### src/rtl/mean_pkg.sv
// Shared constants for the window-statistics blocks (mean, variance).
package mean_pkg;

    localparam int PIXEL_W  = 8;
    localparam int WS_I_DEF = 8;
    localparam int WS_J_DEF = 8;

    // Number of bits needed to index n items; clog2(1) = 0.
    function automatic int clog2(input int n);
        int r;
        r = 0;
        for (int i = 0; i < 31; i++) begin
            if ((1 << i) < n) r = i + 1;
        end
        return r;
    endfunction

endpackage

### src/rtl/adder_tree_stage.sv
// One registered level of the pairwise adder tree: IN_CNT operands of IN_W bits
// become IN_CNT/2 sums of IN_W+1 bits, so no level can overflow.
module adder_tree_stage #(
    parameter int IN_CNT = 2,
    parameter int IN_W   = 8
) (
    input  logic                               clk,
    input  logic [IN_CNT*IN_W-1:0]             operands_i,
    output logic [(IN_CNT/2)*(IN_W+1)-1:0]     sums_o
);

    localparam int OUT_CNT = IN_CNT / 2;
    localparam int OUT_W   = IN_W + 1;

    logic [OUT_CNT*OUT_W-1:0] sums_d, sums_q;

    // Add neighbouring operand pairs, zero-extended to the widened result.
    always_comb begin
        sums_d = '0;
        for (int k = 0; k < OUT_CNT; k++) begin
            sums_d[k*OUT_W +: OUT_W] = OUT_W'(operands_i[(2*k)*IN_W +: IN_W])
                                     + OUT_W'(operands_i[(2*k+1)*IN_W +: IN_W]);
        end
    end

    // Data-only register; qualification travels in the parent's valid pipe.
    always_ff @(posedge clk) begin
        sums_q <= sums_d;
    end

    assign sums_o = sums_q;

endmodule

### src/rtl/mean.sv
// Pipelined window mean: input register, clog2(N) adder-tree levels, then a
// divide/output register. One window per cycle, latency clog2(N)+2.
module mean
    import mean_pkg::*;
#(
    parameter int WS_I    = mean_pkg::WS_I_DEF,
    parameter int WS_J    = mean_pkg::WS_J_DEF,
    parameter int PIXEL_W = mean_pkg::PIXEL_W
) (
    input  logic                          clk,
    input  logic                          rst,
    input  logic [WS_I*WS_J*PIXEL_W-1:0]  values,
    input  logic                          input_valid,
    output logic [PIXEL_W-1:0]            mean_value,
    output logic                          output_valid
);

    localparam int N      = WS_I * WS_J;
    localparam int LEVELS = clog2(N);
    localparam int M      = 1 << LEVELS;      // operand count padded to a power of two
    localparam int SUM_W  = PIXEL_W + LEVELS;
    localparam int STAGES = LEVELS + 1;       // valid bits: input reg, tree levels, output reg

    logic [M*PIXEL_W-1:0] win_d, win_q;
    logic [STAGES:0]      vld_pipe_q;
    logic [SUM_W-1:0]     sum_last;
    logic [PIXEL_W-1:0]   quot;
    logic [PIXEL_W-1:0]   mean_d, mean_q;

    // Pad a non-power-of-two window with zero pixels so the tree stays balanced.
    always_comb begin
        win_d = '0;
        win_d[N*PIXEL_W-1:0] = values;
    end

    // Stage 0 input register (data only).
    always_ff @(posedge clk) begin
        win_q <= win_d;
    end

    // Valid bit shifts alongside the data; reset drops everything in flight.
    always_ff @(posedge clk) begin
        if (!rst) begin
            vld_pipe_q <= '0;
        end else begin
            vld_pipe_q <= {vld_pipe_q[STAGES-1:0], input_valid};
        end
    end

    if (LEVELS == 0) begin : g_single
        assign sum_last = win_q;
    end else begin : g_tree
        for (genvar l = 0; l < LEVELS; l++) begin : g_lvl
            localparam int IN_CNT = M >> l;
            localparam int IN_W   = PIXEL_W + l;

            logic [IN_CNT*IN_W-1:0]         ops;
            logic [(IN_CNT/2)*(IN_W+1)-1:0] sums;

            if (l == 0) begin : g_first
                assign ops = win_q;
            end else begin : g_next
                assign ops = g_lvl[l-1].sums;
            end

            adder_tree_stage #(
                .IN_CNT (IN_CNT),
                .IN_W   (IN_W)
            ) u_stage (
                .clk        (clk),
                .operands_i (ops),
                .sums_o     (sums)
            );
        end
        assign sum_last = g_lvl[LEVELS-1].sums;
    end

    // Power-of-two windows divide by shifting; others use a truncating constant divide.
    if (M == N) begin : g_shift
        assign quot = PIXEL_W'(sum_last >> LEVELS);
    end else begin : g_div
        assign quot = PIXEL_W'(sum_last / SUM_W'(N));
    end

    // Load a new mean only for a valid sum; otherwise hold the last result.
    always_comb begin
        mean_d = mean_q;
        if (vld_pipe_q[LEVELS]) mean_d = quot;
    end

    // Output register, cleared by reset.
    always_ff @(posedge clk) begin
        if (!rst) begin
            mean_q <= '0;
        end else begin
            mean_q <= mean_d;
        end
    end

    assign mean_value   = mean_q;
    assign output_valid = vld_pipe_q[STAGES];

endmodule

### config.mk
export PLATFORM = asap7
export DESIGN_NAME = mean
export DESIGN_NICKNAME = d
export VERILOG_FILES = /design/src/rtl/mean_pkg.sv /design/src/rtl/adder_tree_stage.sv /design/src/rtl/mean.sv
export SDC_FILE = /design/constraint.sdc
export NUM_CORES = 1
export LEC_CHECK = 0
export BUFFER_PORTS_ARGS = -buffer_cell BUFx2_ASAP7_75t_R
export CAP_MARGIN = 5
export CORE_MARGIN = 0.75
export CORE_UTILIZATION = 25
export CORNER = TC
export DETAILED_ROUTE_END_ITERATION = 16
export GPL_ROUTABILITY_DRIVEN = 1
export HOLD_SLACK_MARGIN = 5.0
export PLACE_DENSITY = 0.39
export SLEW_MARGIN = 30
export SYNTH_ARGS = -nofsm -noshare
export SYNTH_HDL_FRONTEND = slang
export SYNTH_SLANG_ARGS = --single-unit
### constraint.sdc
# times in ps, capacitances in fF
create_clock -name clk -period 465 [get_ports clk]
set_input_delay 23.25 -clock clk [delete_from_list [all_inputs] [get_ports clk]]
set_output_delay 23.25 -clock clk [all_outputs]
set_load 5 [all_outputs]
-- Yosys cells after proc, flatten, opt, wreduce, memory -nomap -nowiden
Cells that the tools add are included.
- add/subtract/negate cells: 63
- operators with widths (kind ; count):
    adder 8 x 8 -> 9 bit ; 32
    adder 9 x 9 -> 10 bit ; 16
    adder 10 x 10 -> 11 bit ; 8
    adder 11 x 11 -> 12 bit ; 4
    adder 12 x 12 -> 13 bit ; 2
    adder 13 x 13 -> 14 bit ; 1
- bits in registers: 1152
- input port bits: 515
- word-level logic and storage cells: 72

-- Logic depth before layout (Yosys ltp)
Gate-level depths: netlist of the first run.
- depth after elaboration: 1
- gate-level depth with buffers: 10
- gate-level depth less buffers: 10

-- Modules after synthesis
Synthesis of the first run repeated with hierarchy kept, for this count alone.
- cell total of the unflattened synthesis: 5485
- area, all modules: 776.750 um^2
- by module, submodules not included (module ; instances ; cells each ; area each (um^2) ; sequential area each (um^2)):
    adder_tree_stage (g_tree.g_lvl[0].u_stage) ; 1 ; 1898 ; 259.582 ; 83.981
    mean ; 1 ; 1081 ; 179.480 ; 153.965
    adder_tree_stage (g_tree.g_lvl[1].u_stage) ; 1 ; 1221 ; 162.975 ; 46.656
    adder_tree_stage (g_tree.g_lvl[2].u_stage) ; 1 ; 624 ; 84.593 ; 25.661
    adder_tree_stage (g_tree.g_lvl[3].u_stage) ; 1 ; 332 ; 45.912 ; 13.997
    adder_tree_stage (g_tree.g_lvl[4].u_stage) ; 1 ; 226 ; 30.224 ; 7.582
    adder_tree_stage (g_tree.g_lvl[5].u_stage) ; 1 ; 103 ; 13.982 ; 4.082

-- Worst setup path after synthesis of the first run
OpenSTA, ideal clock, no wires.
- path type: reg2reg
- from: reg g_tree.g_lvl[0].u_stage.sums_q[243]
- to: reg g_tree.g_lvl[1].u_stage.sums_q[139]
- arrival: 295.1 ps
- required time: 443.8 ps
- path slack: 148.7 ps
- cell stages (with the launch flop): 11
- period minus slack after synthesis: 316.3 ps
- cells stage by stage: DFFHQNx1 NOR2x1 FAx1 INVx1 FAx1 MAJx2 MAJx2 MAJx2 MAJx2 AO21x1 AOI22x1
- cells in the longest elaborated chain, start to end: 1
- RTL lines (element ; line ; text):
    from (decl) ; adder_tree_stage.sv:15 ; logic [OUT_CNT*OUT_W-1:0] sums_d, sums_q;
    from (signal assigned) ; adder_tree_stage.sv:28 ; sums_q <= sums_d;
    adder 9 x 9 -> 10 bit ; adder_tree_stage.sv:22 ; + OUT_W'(operands_i[(2*k+1)*IN_W +: IN_W]);
    via g_tree.g_lvl[1].u_stage.sums_d[139] ; adder_tree_stage.sv:15 ;
    to (signal assigned) ; adder_tree_stage.sv:28 ;
    to (decl) ; adder_tree_stage.sv:15 ;
The timed path passes the listed nets, and every way through them passes these cells.
A chain may end at the register's enable or synchronous reset.

-- Final worst setup path of the first run
Same ends and word-level chain as after synthesis.

==> impl_results.md, run 1 <==
- Nets@finish: 7,334
- Max VDD drop: 5230 uV
- Die Area: 2850 sq um
- Global route overflow: 0
- # H-tree levels: 3
- Simple-Gate Fraction of Synth Area: 0.0612
- DP Area: 728 sq um
- Worst Path Required: 546 ps
- DR pass1 iterations: 4
- I/O pin count: 524
- Most used cell, CP: MAJx2
- Wire per inst: 1.84 um
- Leakage power: 760 nW
- CP max stage cell: DFFHQNx1
- Compound-Gate Fraction of Synth Area: 0.0856
- Top area cells in the synthesized netlist: DFFHQNx1, XOR2x2, MAJx2
- Yosys reg bits: 1,146
- CTS tree: built
- Crit end category: register
- Post-synth top area share: 0.497
- Vias in the first global route: 37.7k
- Post-DR vias/cell: 5.77
- Root buffer cell: BUFx16f
- Avg Cell Area, Syn: 0.173 sq um
- Num CTS Buffers: 72
- Clock latency on the worst-skew pair: 103 ps
- First DRT Iteration DRCs: 645
- Max cap viols: 0
- Largest family of logic cells by synthesized area: XOR/XNOR gates
- Routability Congestion: 0.539
- Row count: 191
- Post-cts resize count: 0
- Synth area leader: DFFHQNx1
- Asr flop ratio synth: 0
- Skew final: 13.3 ps
- Outcome: complete, but fails checks
- Die height: 53.4 um
- HP Class: in2reg
- CP delay by family, top: adder cells
- Most common cell in the netlist: DFFHQNx1
- Final period utilization: 0.705
- Setup tns final: 0 ps
- All-Layer GR Usage: 0.0505
- Sequential share of the synthesized area: 0.497
- Syn nets: 4,488
- First-pass GRT wire length: 18,700 um
- Top cells by count, synth: DFFHQNx1, MAJx2, XOR2x2
- Largest net degree at the start of global routing: 24
- Worst Tran Pin Value: 134 ps
- Antenna diode count: 0
- Area share of fa/ha/maj cells after synthesis: 0.125
- Quantity of hold-fixing buffers added after cts: 1,022
- Die X: 53.4 um
- Finished Core Util: 0.349
- Distinct cell type count after synthesis: 36
- Violated checks: negative hold slack
- Crit-path max FO: 2
- Core footprint: 2670 sq um
- CP Class: reg2reg
- Synthesized-area fraction occupied by xor and xnor cells: 0.208
- ANT nets after route: 0
- Pwr Density: 13,900 nW/um^2
- Hold slack: -46.4 ps
- Unrepaired setup endpoints after global routing: false
- Vias: 42.4k
- Synth Flop Type: DFFHQNx1
- Yosys synthesis warning count: 1
- CP Buf/Inv Count: 1
- Tmin final: 328 ps
- Slew margin rel.: 0.582
- Slowest stage delay, CP: 57 ps
- CTS sink cnt: 1,146
- Critical path arrival: 408 ps
- DRC violations left: 0
- Fmax: 3050 MHz
- Final setup vio count: 0
- IO buf count: 523
- Design Power: 0.0130 W
- Post-synthesis cell count: 3,880
- Post-DP HPWL: 9360 um
- Post CTS Setup Buffer Count: 0
- Fin. Hold Viols: 222
- Worst-path cell chain: NOR2x1, FAx1, INVx1, FAx1, MAJx2, MAJx2, MAJx2, MAJx2, AO21x1, AOI22x1
- CTS clk-pin slew, worst paths: 19 ps
- Slew Limit Fails: 0
- Starting density of the core: 0.252
- Ratio of cells with drive above 1 in the final layout: 0.698
- Synth Cell Area: 673 sq um
- Area Overhead vs Synth: 38.8%
- Clock tree buffer depth: 3
- Final instance area: 934 sq um
- Startpoint class of the critical path: register
- DRT Wirelength: 13,500 um
-- path summary, 6_finish.rpt --
| check | from | endpoint | slack (ps) | depth (start not counted) |
|---|---|---|---|---|
| worst min register to register | g_tree.g_lvl[0].ops[359] | g_tree.g_lvl[0].u_stage.sums_o[206] | 52 | 1 |
| worst max register to register | g_tree.g_lvl[0].u_stage.sums_o[243] | g_tree.g_lvl[1].u_stage.sums_o[139] | 137 | 10 |
| worst min-delay path | values[148] | g_tree.g_lvl[0].ops[148] | -46 | 3 |
| worst max-delay path | g_tree.g_lvl[0].u_stage.sums_o[243] | g_tree.g_lvl[1].u_stage.sums_o[139] | 137 | 10 |
-- flip-flops by register name, summed over array words and instances, names as in the netlist --
signal,flops
g_tree.g_lvl.ops,512
mean_value,8
vld_pipe_q,8
g_tree.g_lvl.u_stage.sums_o,618
-- power breakdown --
part / internal (W) / total [W] / switching, W / leakage [nW]
Sequential: 0.00409 / 0.00482 / 0.000732 / 263
Combinational: 0.00333 / 0.00515 / 0.00182 / 432
Clock: 0.00187 / 0.00298 / 0.00111 / 64.8
Total: 0.00929 / 0.0130 / 0.00367 / 760
-- cell usage in the layout, fill, tap and decap left out, types with 73 or more instances in the layout --
master | Yosys | layout
BUFx2 | 2 | 2780
DFFHQNx1 | 1146 | 1146
MAJx2 | 495 | 495
XOR2x2 | 450 | 450
XNOR2x2 | 374 | 374
INVx1 | 360 | 360
OA21x2 | 150 | 150
OR2x2 | 148 | 148
FAx1 | 93 | 93
AND2x2 | 90 | 90
BUFx24 | 0 | 79
NOR2x1 | 78 | 78
NAND2x1 | 73 | 73
-- cell type report --
class	count	area, sq um
inverter	360	15.7
fill	11200	1740
clock buffer	106	38.3
sequential	1146	334
timing repair buffer	2774	202
clock inverter	22	3.66
multi-input combinational	2372	323
tap	575	16.8
-- through the flow --
stage / cells / setup WS, ps / hold slack [ps]
global placement: 4976 / 139 / 28.9
finish: 7355 / 137 / -46.4
global route: 7355 / 118 / -56.7
floorplan: 3880 / 149 / 12.6
detailed placement: 4976 / 139 / 28.9
CTS: 6126 / 132 / -93.7
-- cell families after synthesis --
logic type	after synthesis
flops	1146
fa+ha+maj	588
compound gates	449
xor+xnor	869
buf+inv	362
simple gates	466
-- per-layer routing --
metal | global-route usage | up-vias | share of wire | wire length, um
M7 | 0 | - | 0 | 0
M6 | 0 | 0 | 0 | 0
M5 | 0.0136 | 2 | 0.042 | 564
M4 | 0.0122 | 464 | 0.047 | 638
M3 | 0.0997 | 1112 | 0.49 | 6610
M2 | 0.121 | 22700 | 0.42 | 5730
M1 | - | 18100 | - | -
-- worst min-delay path, delay by kind of cell --
kind | cells | cell delay, ps
buffers and inverters | 3 | 50
Note: power is estimated with default switching activity, not from simulation.
==> run 2, diff against run 1 <==
clock period = 330 ps   (was 465 ps; I/O delays follow)
==> impl_results.md, run 2 (synthesis results as in run 1) <==
- All-Layer GR Usage: 0.0511
- Global route overflow: 0
- Post-DP HPWL: 9390 um
- Largest net degree at the start of global routing: 24
- CP Depth: 9
- Final period utilization: 0.984
- CP max stage cell: DFFHQNx1
- Vias: 42.8k
- Design Power: 0.0182 W
- Critical path arrival: 413 ps
- Max cap viols: 0
- Commonest non-fill, non-tap cells in the layout: BUFx2, DFFHQNx1, MAJx2, XOR2x2, XNOR2x2
- Nets@finish: 7,383
- Leakage power: 764 nW
- Commonest non-fill, non-tap cell in the layout: BUFx2
- Max VDD drop: 7000 uV
- ANT nets after route: 0
- Num CTS Buffers: 71
- Core footprint: 2670 sq um
- Fillcell total: 11.1k
- DRC violations left: 0
- Critical R2R Capture: g_tree.g_lvl[0].u_stage.sums_o[259]
- Worst setup startpoint: g_tree.g_lvl[0].ops[448]
- Area Overhead vs Synth: 39.3%
- Post-DR vias/cell: 5.78
- Tmin final: 325 ps
- Wire per inst: 1.86 um
- CP Class: reg2reg
- Unrepaired setup endpoints after global routing: true
- Routability Congestion: 0.544
- R2R Setup Slk: 5 ps
- Antenna diode count: 0
- First-pass GRT wire length: 19,000 um
- Die height: 53.4 um
- Post-cts resize count: 0
- Clock latency on the worst-skew pair: 104 ps
- Launching point of the worst reg2reg path: g_tree.g_lvl[0].ops[448]
- Die X: 53.4 um
- Outcome: complete, but fails checks
- Worst Tran Pin Value: 136 ps
- Row count: 191
- Finished Core Util: 0.351
- Die Area: 2850 sq um
- Final setup vio count: 0
- CTS tree: built
- Max reg flops: 618
- Starting density of the core: 0.252
- First DRT Iteration DRCs: 643
- Hold slack: -51.3 ps
- CP Buf/Inv Count: 1
- DRT Wirelength: 13,800 um
- Ratio of cells with drive above 1 in the final layout: 0.701
- I/O pin count: 524
- Violated checks: negative hold slack
- Most used cell, CP: MAJx2
- Fmax: 3080 MHz
- Vias in the first global route: 38.3k
- HP Class: in2reg
- Crit-path max FO: 2
- Worst-path cell chain: NOR2x1, FAx1, INVx1, FAx1, MAJx2, MAJx2, MAJx2, MAJx2, XNOR2x2
- Skew final: 12.7 ps
- Slew margin rel.: 0.575
- Crit end category: register
- DR pass1 iterations: 4
- CP delay by family, top: adder cells
- Fin. Hold Viols: 219
- Worst Path Required: 418 ps
- Startpoint class of the critical path: register
- Root buffer cell: BUFx16f
- Pwr Density: 19,500 nW/um^2
- CTS clk-pin slew, worst paths: 16 ps
- Worst Setup EP: g_tree.g_lvl[0].u_stage.sums_o[259]
- CTS sink cnt: 1,146
- Setup tns final: 0 ps
- Clock tree buffer depth: 3
- # H-tree levels: 3
- Reg2Reg Depth: 9
- Slowest stage delay, CP: 60 ps
- Slew Limit Fails: 0
- IO buf count: 523
-- run 2: changes by cell type in the layout (fill, tap and decap cells not counted), moves of 3 or more --
cell	change
BUFx2	+14
BUFx4f	-4
BUFx3	+38
INVx5	+3
-- run 2: worst min-delay path by stage --
stage,cells past startpoint,slack [ps],end,startpoint
floorplan,0,6,g_tree.g_lvl[0].ops[0],values[0]
global placement,1,22,g_tree.g_lvl[0].ops[199],values[199]
detailed placement,1,22,g_tree.g_lvl[0].ops[203],values[203]
CTS,3,-87,g_tree.g_lvl[0].ops[474],values[474]
global route,3,-64,g_tree.g_lvl[0].ops[210],values[210]
finish,3,-51,g_tree.g_lvl[0].ops[210],values[210]
-- run 2: through the flow --
stage	std cells	hold WS (ps)	instance area [sq um]	setup slack, ps
2_1_floorplan	3880	5.89	673	13.7
6_report	7404	-51.3	937	5.43
4_1_cts	6154	-87.3	846	-1.41
5_1_grt	7404	-64.3	937	-11.9
3_5_place_dp	4998	22.2	729	6.86
3_3_place_gp	4998	22.1	729	6.61
-- run 2: where the power goes --
group	total, W	switching, W	internal [W]
Sequential	0.00678	0.00102	0.00577
Clock	0.00414	0.00157	0.00257
Combinational	0.00731	0.00260	0.00472
-- run 2: cell type report --
cell class,count,area [sq um],area share
inverter,360,15.7,0.0168
tap,575,16.8,0.0179
clock buffer,101,37.1,0.0396
sequential,1146,334,0.357
multi-input combinational,2372,323,0.344
timing repair buffer,2824,206,0.220
clock inverter,26,4.30,0.00459
-- run 2: worst register-to-register path: stages, from the launching register on --
cell	delay, ps
DFFHQNx1	60
NOR2x1	20
FAx1	27
INVx1	22
FAx1	28
MAJx2	35
MAJx2	32
MAJx2	30
MAJx2	28
XNOR2x2	28
-- run 2: layer usage --
| metal | GRT usage | vias up | part of all wire | wire [um] |
|---|---|---|---|---|
| M6 | 0 | 4 | 0 | 0 |
| M1 | - | 18200 | - | - |
| M4 | 0.0126 | 436 | 0.047 | 654 |
| M7 | 0 | - | 0.00036 | 5 |
| M3 | 0.102 | 1182 | 0.49 | 6810 |
| M5 | 0.0138 | 6 | 0.041 | 571 |
| M2 | 0.121 | 23000 | 0.42 | 5760 |
-- run 2: repair_timing --
item                                    in CTS  in global routing
setup buffers                                2                 14
endpoints found under the hold margin      528                528
pin swaps                                    0                  5
gates cloned                                 0                  0
endpoints found under the setup margin       1                 11
hold buffers                              1027               1236
==> run 3, diff against run 2 <==
CORE_MARGIN = 1   (was 0.75)
PLACE_DENSITY = 0.51   (was 0.39)
==> impl_results.md, run 3 (synthesis results as in run 1) <==
- Max reg flops: 618
- CP max stage cell: DFFHQNx1
- Starting density of the core: 0.252
- Launching point of the worst reg2reg path: g_tree.g_lvl[0].ops[128]
- Pwr Density: 19,600 nW/um^2
- Global route overflow: 0
- Post-DR vias/cell: 5.93
- Nets@finish: 7,383
- CTS clk-pin slew, worst paths: 22 ps
- DP Worst Slack: 7.03 ps
- Clk pwr share: 0.231
- Most used cell, CP: MAJx2
- Final setup vio count: 3
- Area Overhead vs Synth: 39.7%
- Crit end category: register
- Post-cts resize count: 0
- Slew margin rel.: 0.575
- Hold slack: -54.2 ps
- Commonest non-fill, non-tap cell in the layout: BUFx2
- # H-tree levels: 3
- Critical path arrival: 434 ps
- Slew Limit Fails: 0
- Switching part of the total: 0.289
- DRC violations left: 0
- DRT Wirelength: 14,300 um
- Wire per inst: 1.94 um
- Unrepaired setup endpoints after global routing: true
- Core footprint: 2670 sq um
- Switching pwr: 0.00530 W
- Antenna diode count: 0
- Critical R2R Capture: g_tree.g_lvl[0].u_stage.sums_o[79]
- Die Area: 2900 sq um
- CP delay by family, top: adder cells
- IO buf count: 523
- Die X: 53.9 um
- Fmax: 2930 MHz
- Worst Path Required: 423 ps
- Worst setup margin: -11.4 ps
- Max VDD drop: 8820 uV
- Clock latency on the worst-skew pair: 107 ps
- Worst-path cell chain: NOR2x1, FAx1, INVx1, FAx1, MAJx2, MAJx2, MAJx2, MAJx2, XNOR2x2
- Max cap viols: 0
- Power Internal: 0.0131 W
- CP Buf/Inv Count: 1
- Crit-path max FO: 2
- Num CTS Buffers: 71
- Largest net degree at the start of global routing: 25
- Outcome: complete, but fails checks
- Violated checks: negative hold slack, negative setup slack
- Fin. Hold Viols: 219
- Final instance area: 940 sq um
- First-pass GRT wire length: 18,700 um
- CTS tree: built
- Hold depth: 3
- ANT nets after route: 0
- DR pass1 iterations: 4
- CTS sink cnt: 1,146
- Part of the power in registers: 0.369
- Ratio of cells with drive above 1 in the final layout: 0.701
- R2R Setup Slk: -11 ps
- All-Layer GR Usage: 0.0494
- Reg2Reg Depth: 9
- Final period utilization: 1.03
- Tmin final: 341 ps
- Post-DP HPWL: 9330 um
- First DRT Iteration DRCs: 589
- Logic pwr share: 0.401
- Hold_sp: values[24]
- DP Area: 729 sq um
- CP Class: reg2reg
- Die height: 53.9 um
- Routability Congestion: 0.542
- Slowest stage delay, CP: 62 ps
- HP Class: in2reg
- I/O pin count: 524
- Startpoint class of the critical path: register
- Root buffer cell: BUFx16f
- Clock tree buffer depth: 3
- Row count: 191
- Vias: 43.9k
- Commonest non-fill, non-tap cells in the layout: BUFx2, DFFHQNx1, MAJx2, XOR2x2, XNOR2x2
- Hold Crit Endpoint: g_tree.g_lvl[0].ops[24]
- Leakage power: 766 nW
- Skew final: 13.3 ps
- Vias in the first global route: 37.7k
- Worst Tran Pin Value: 136 ps
## run 3: worst max-delay path by stage
| stage | slack [ps] | start | cells after the start | endpoint |
|---|---|---|---|---|
| 6_report | -11 | g_tree.g_lvl[0].ops[128] | 9 | g_tree.g_lvl[0].u_stage.sums_o[79] |
| 5_1_grt | -11 | g_tree.g_lvl[0].ops[128] | 9 | g_tree.g_lvl[0].u_stage.sums_o[79] |
| 4_1_cts | 0.4 | g_tree.g_lvl[0].u_stage.sums_o[189] | 10 | g_tree.g_lvl[1].u_stage.sums_o[109] |
| 3_5_place_dp | 7 | g_tree.g_lvl[0].u_stage.sums_o[234] | 10 | g_tree.g_lvl[1].u_stage.sums_o[139] |
| 3_3_place_gp | 8 | g_tree.g_lvl[0].u_stage.sums_o[234] | 10 | g_tree.g_lvl[1].u_stage.sums_o[139] |
| 2_1_floorplan | 14 | g_tree.g_lvl[0].u_stage.sums_o[243] | 10 | g_tree.g_lvl[1].u_stage.sums_o[139] |
## run 3: worst reg2reg max path: stages, from the launching register on
cell and delay, ps:
DFFHQNx1 62, NOR2x1 22, FAx1 31, INVx1 26
FAx1 34, MAJx2 38, MAJx2 32, MAJx2 30
MAJx2 28, XNOR2x2 28
## run 3: area by class of cell
type,count,area (sq um)
clock buffer,98,36.9
clock inverter,30,7.13
fill,10400,1730
inverter,360,15.7
multi-input combinational,2372,323
sequential,1146,334
tap,575,16.8
timing repair buffer,2824,206
## run 3: timing repair
item | CTS | global route
setup buffers | 2 | 16
endpoints found under the setup margin | 2 | 7
pin swaps | 0 | 5
endpoints found under the hold margin | 528 | 528
hold buffers | 1027 | 1236
## run 3: metal layers
layer / vias to the layer above / wire length [um] / track usage
M7: - / 0 / 0
M2: 23600 / 5580 / 0.111
M6: 2 / 5 / 0.000212
M4: 531 / 727 / 0.0122
M1: 18200 / - / -
M5: 6 / 701 / 0.0149
M3: 1482 / 7330 / 0.102
## run 3: power by group through the flow
stage	combinational [W]	clock, W	sequential (W)
final	0.00737	0.00424	0.00677
after detailed placement	0.00699	0	0.00692
after global placement	0.00697	0	0.00692
after floorplan	0.00622	0	0.00676
after CTS	0.00721	0.00430	0.00680
after global routing	0.00775	0.00444	0.00687
## run 3: through the flow
stage	utilization	hold slack, ps	instances	power [W]	setup TNS, ps
finish	0.352	-54.2	7405	0.0184	-16.0
global route	0.352	-65.3	7405	0.0191	-68.6
CTS	0.317	-84.7	6153	0.0183	0
detailed placement	0.273	22.2	4996	0.0139	0
global placement	0.273	22.2	4996	0.0139	0
floorplan	-	5.89	3880	0.0130	0
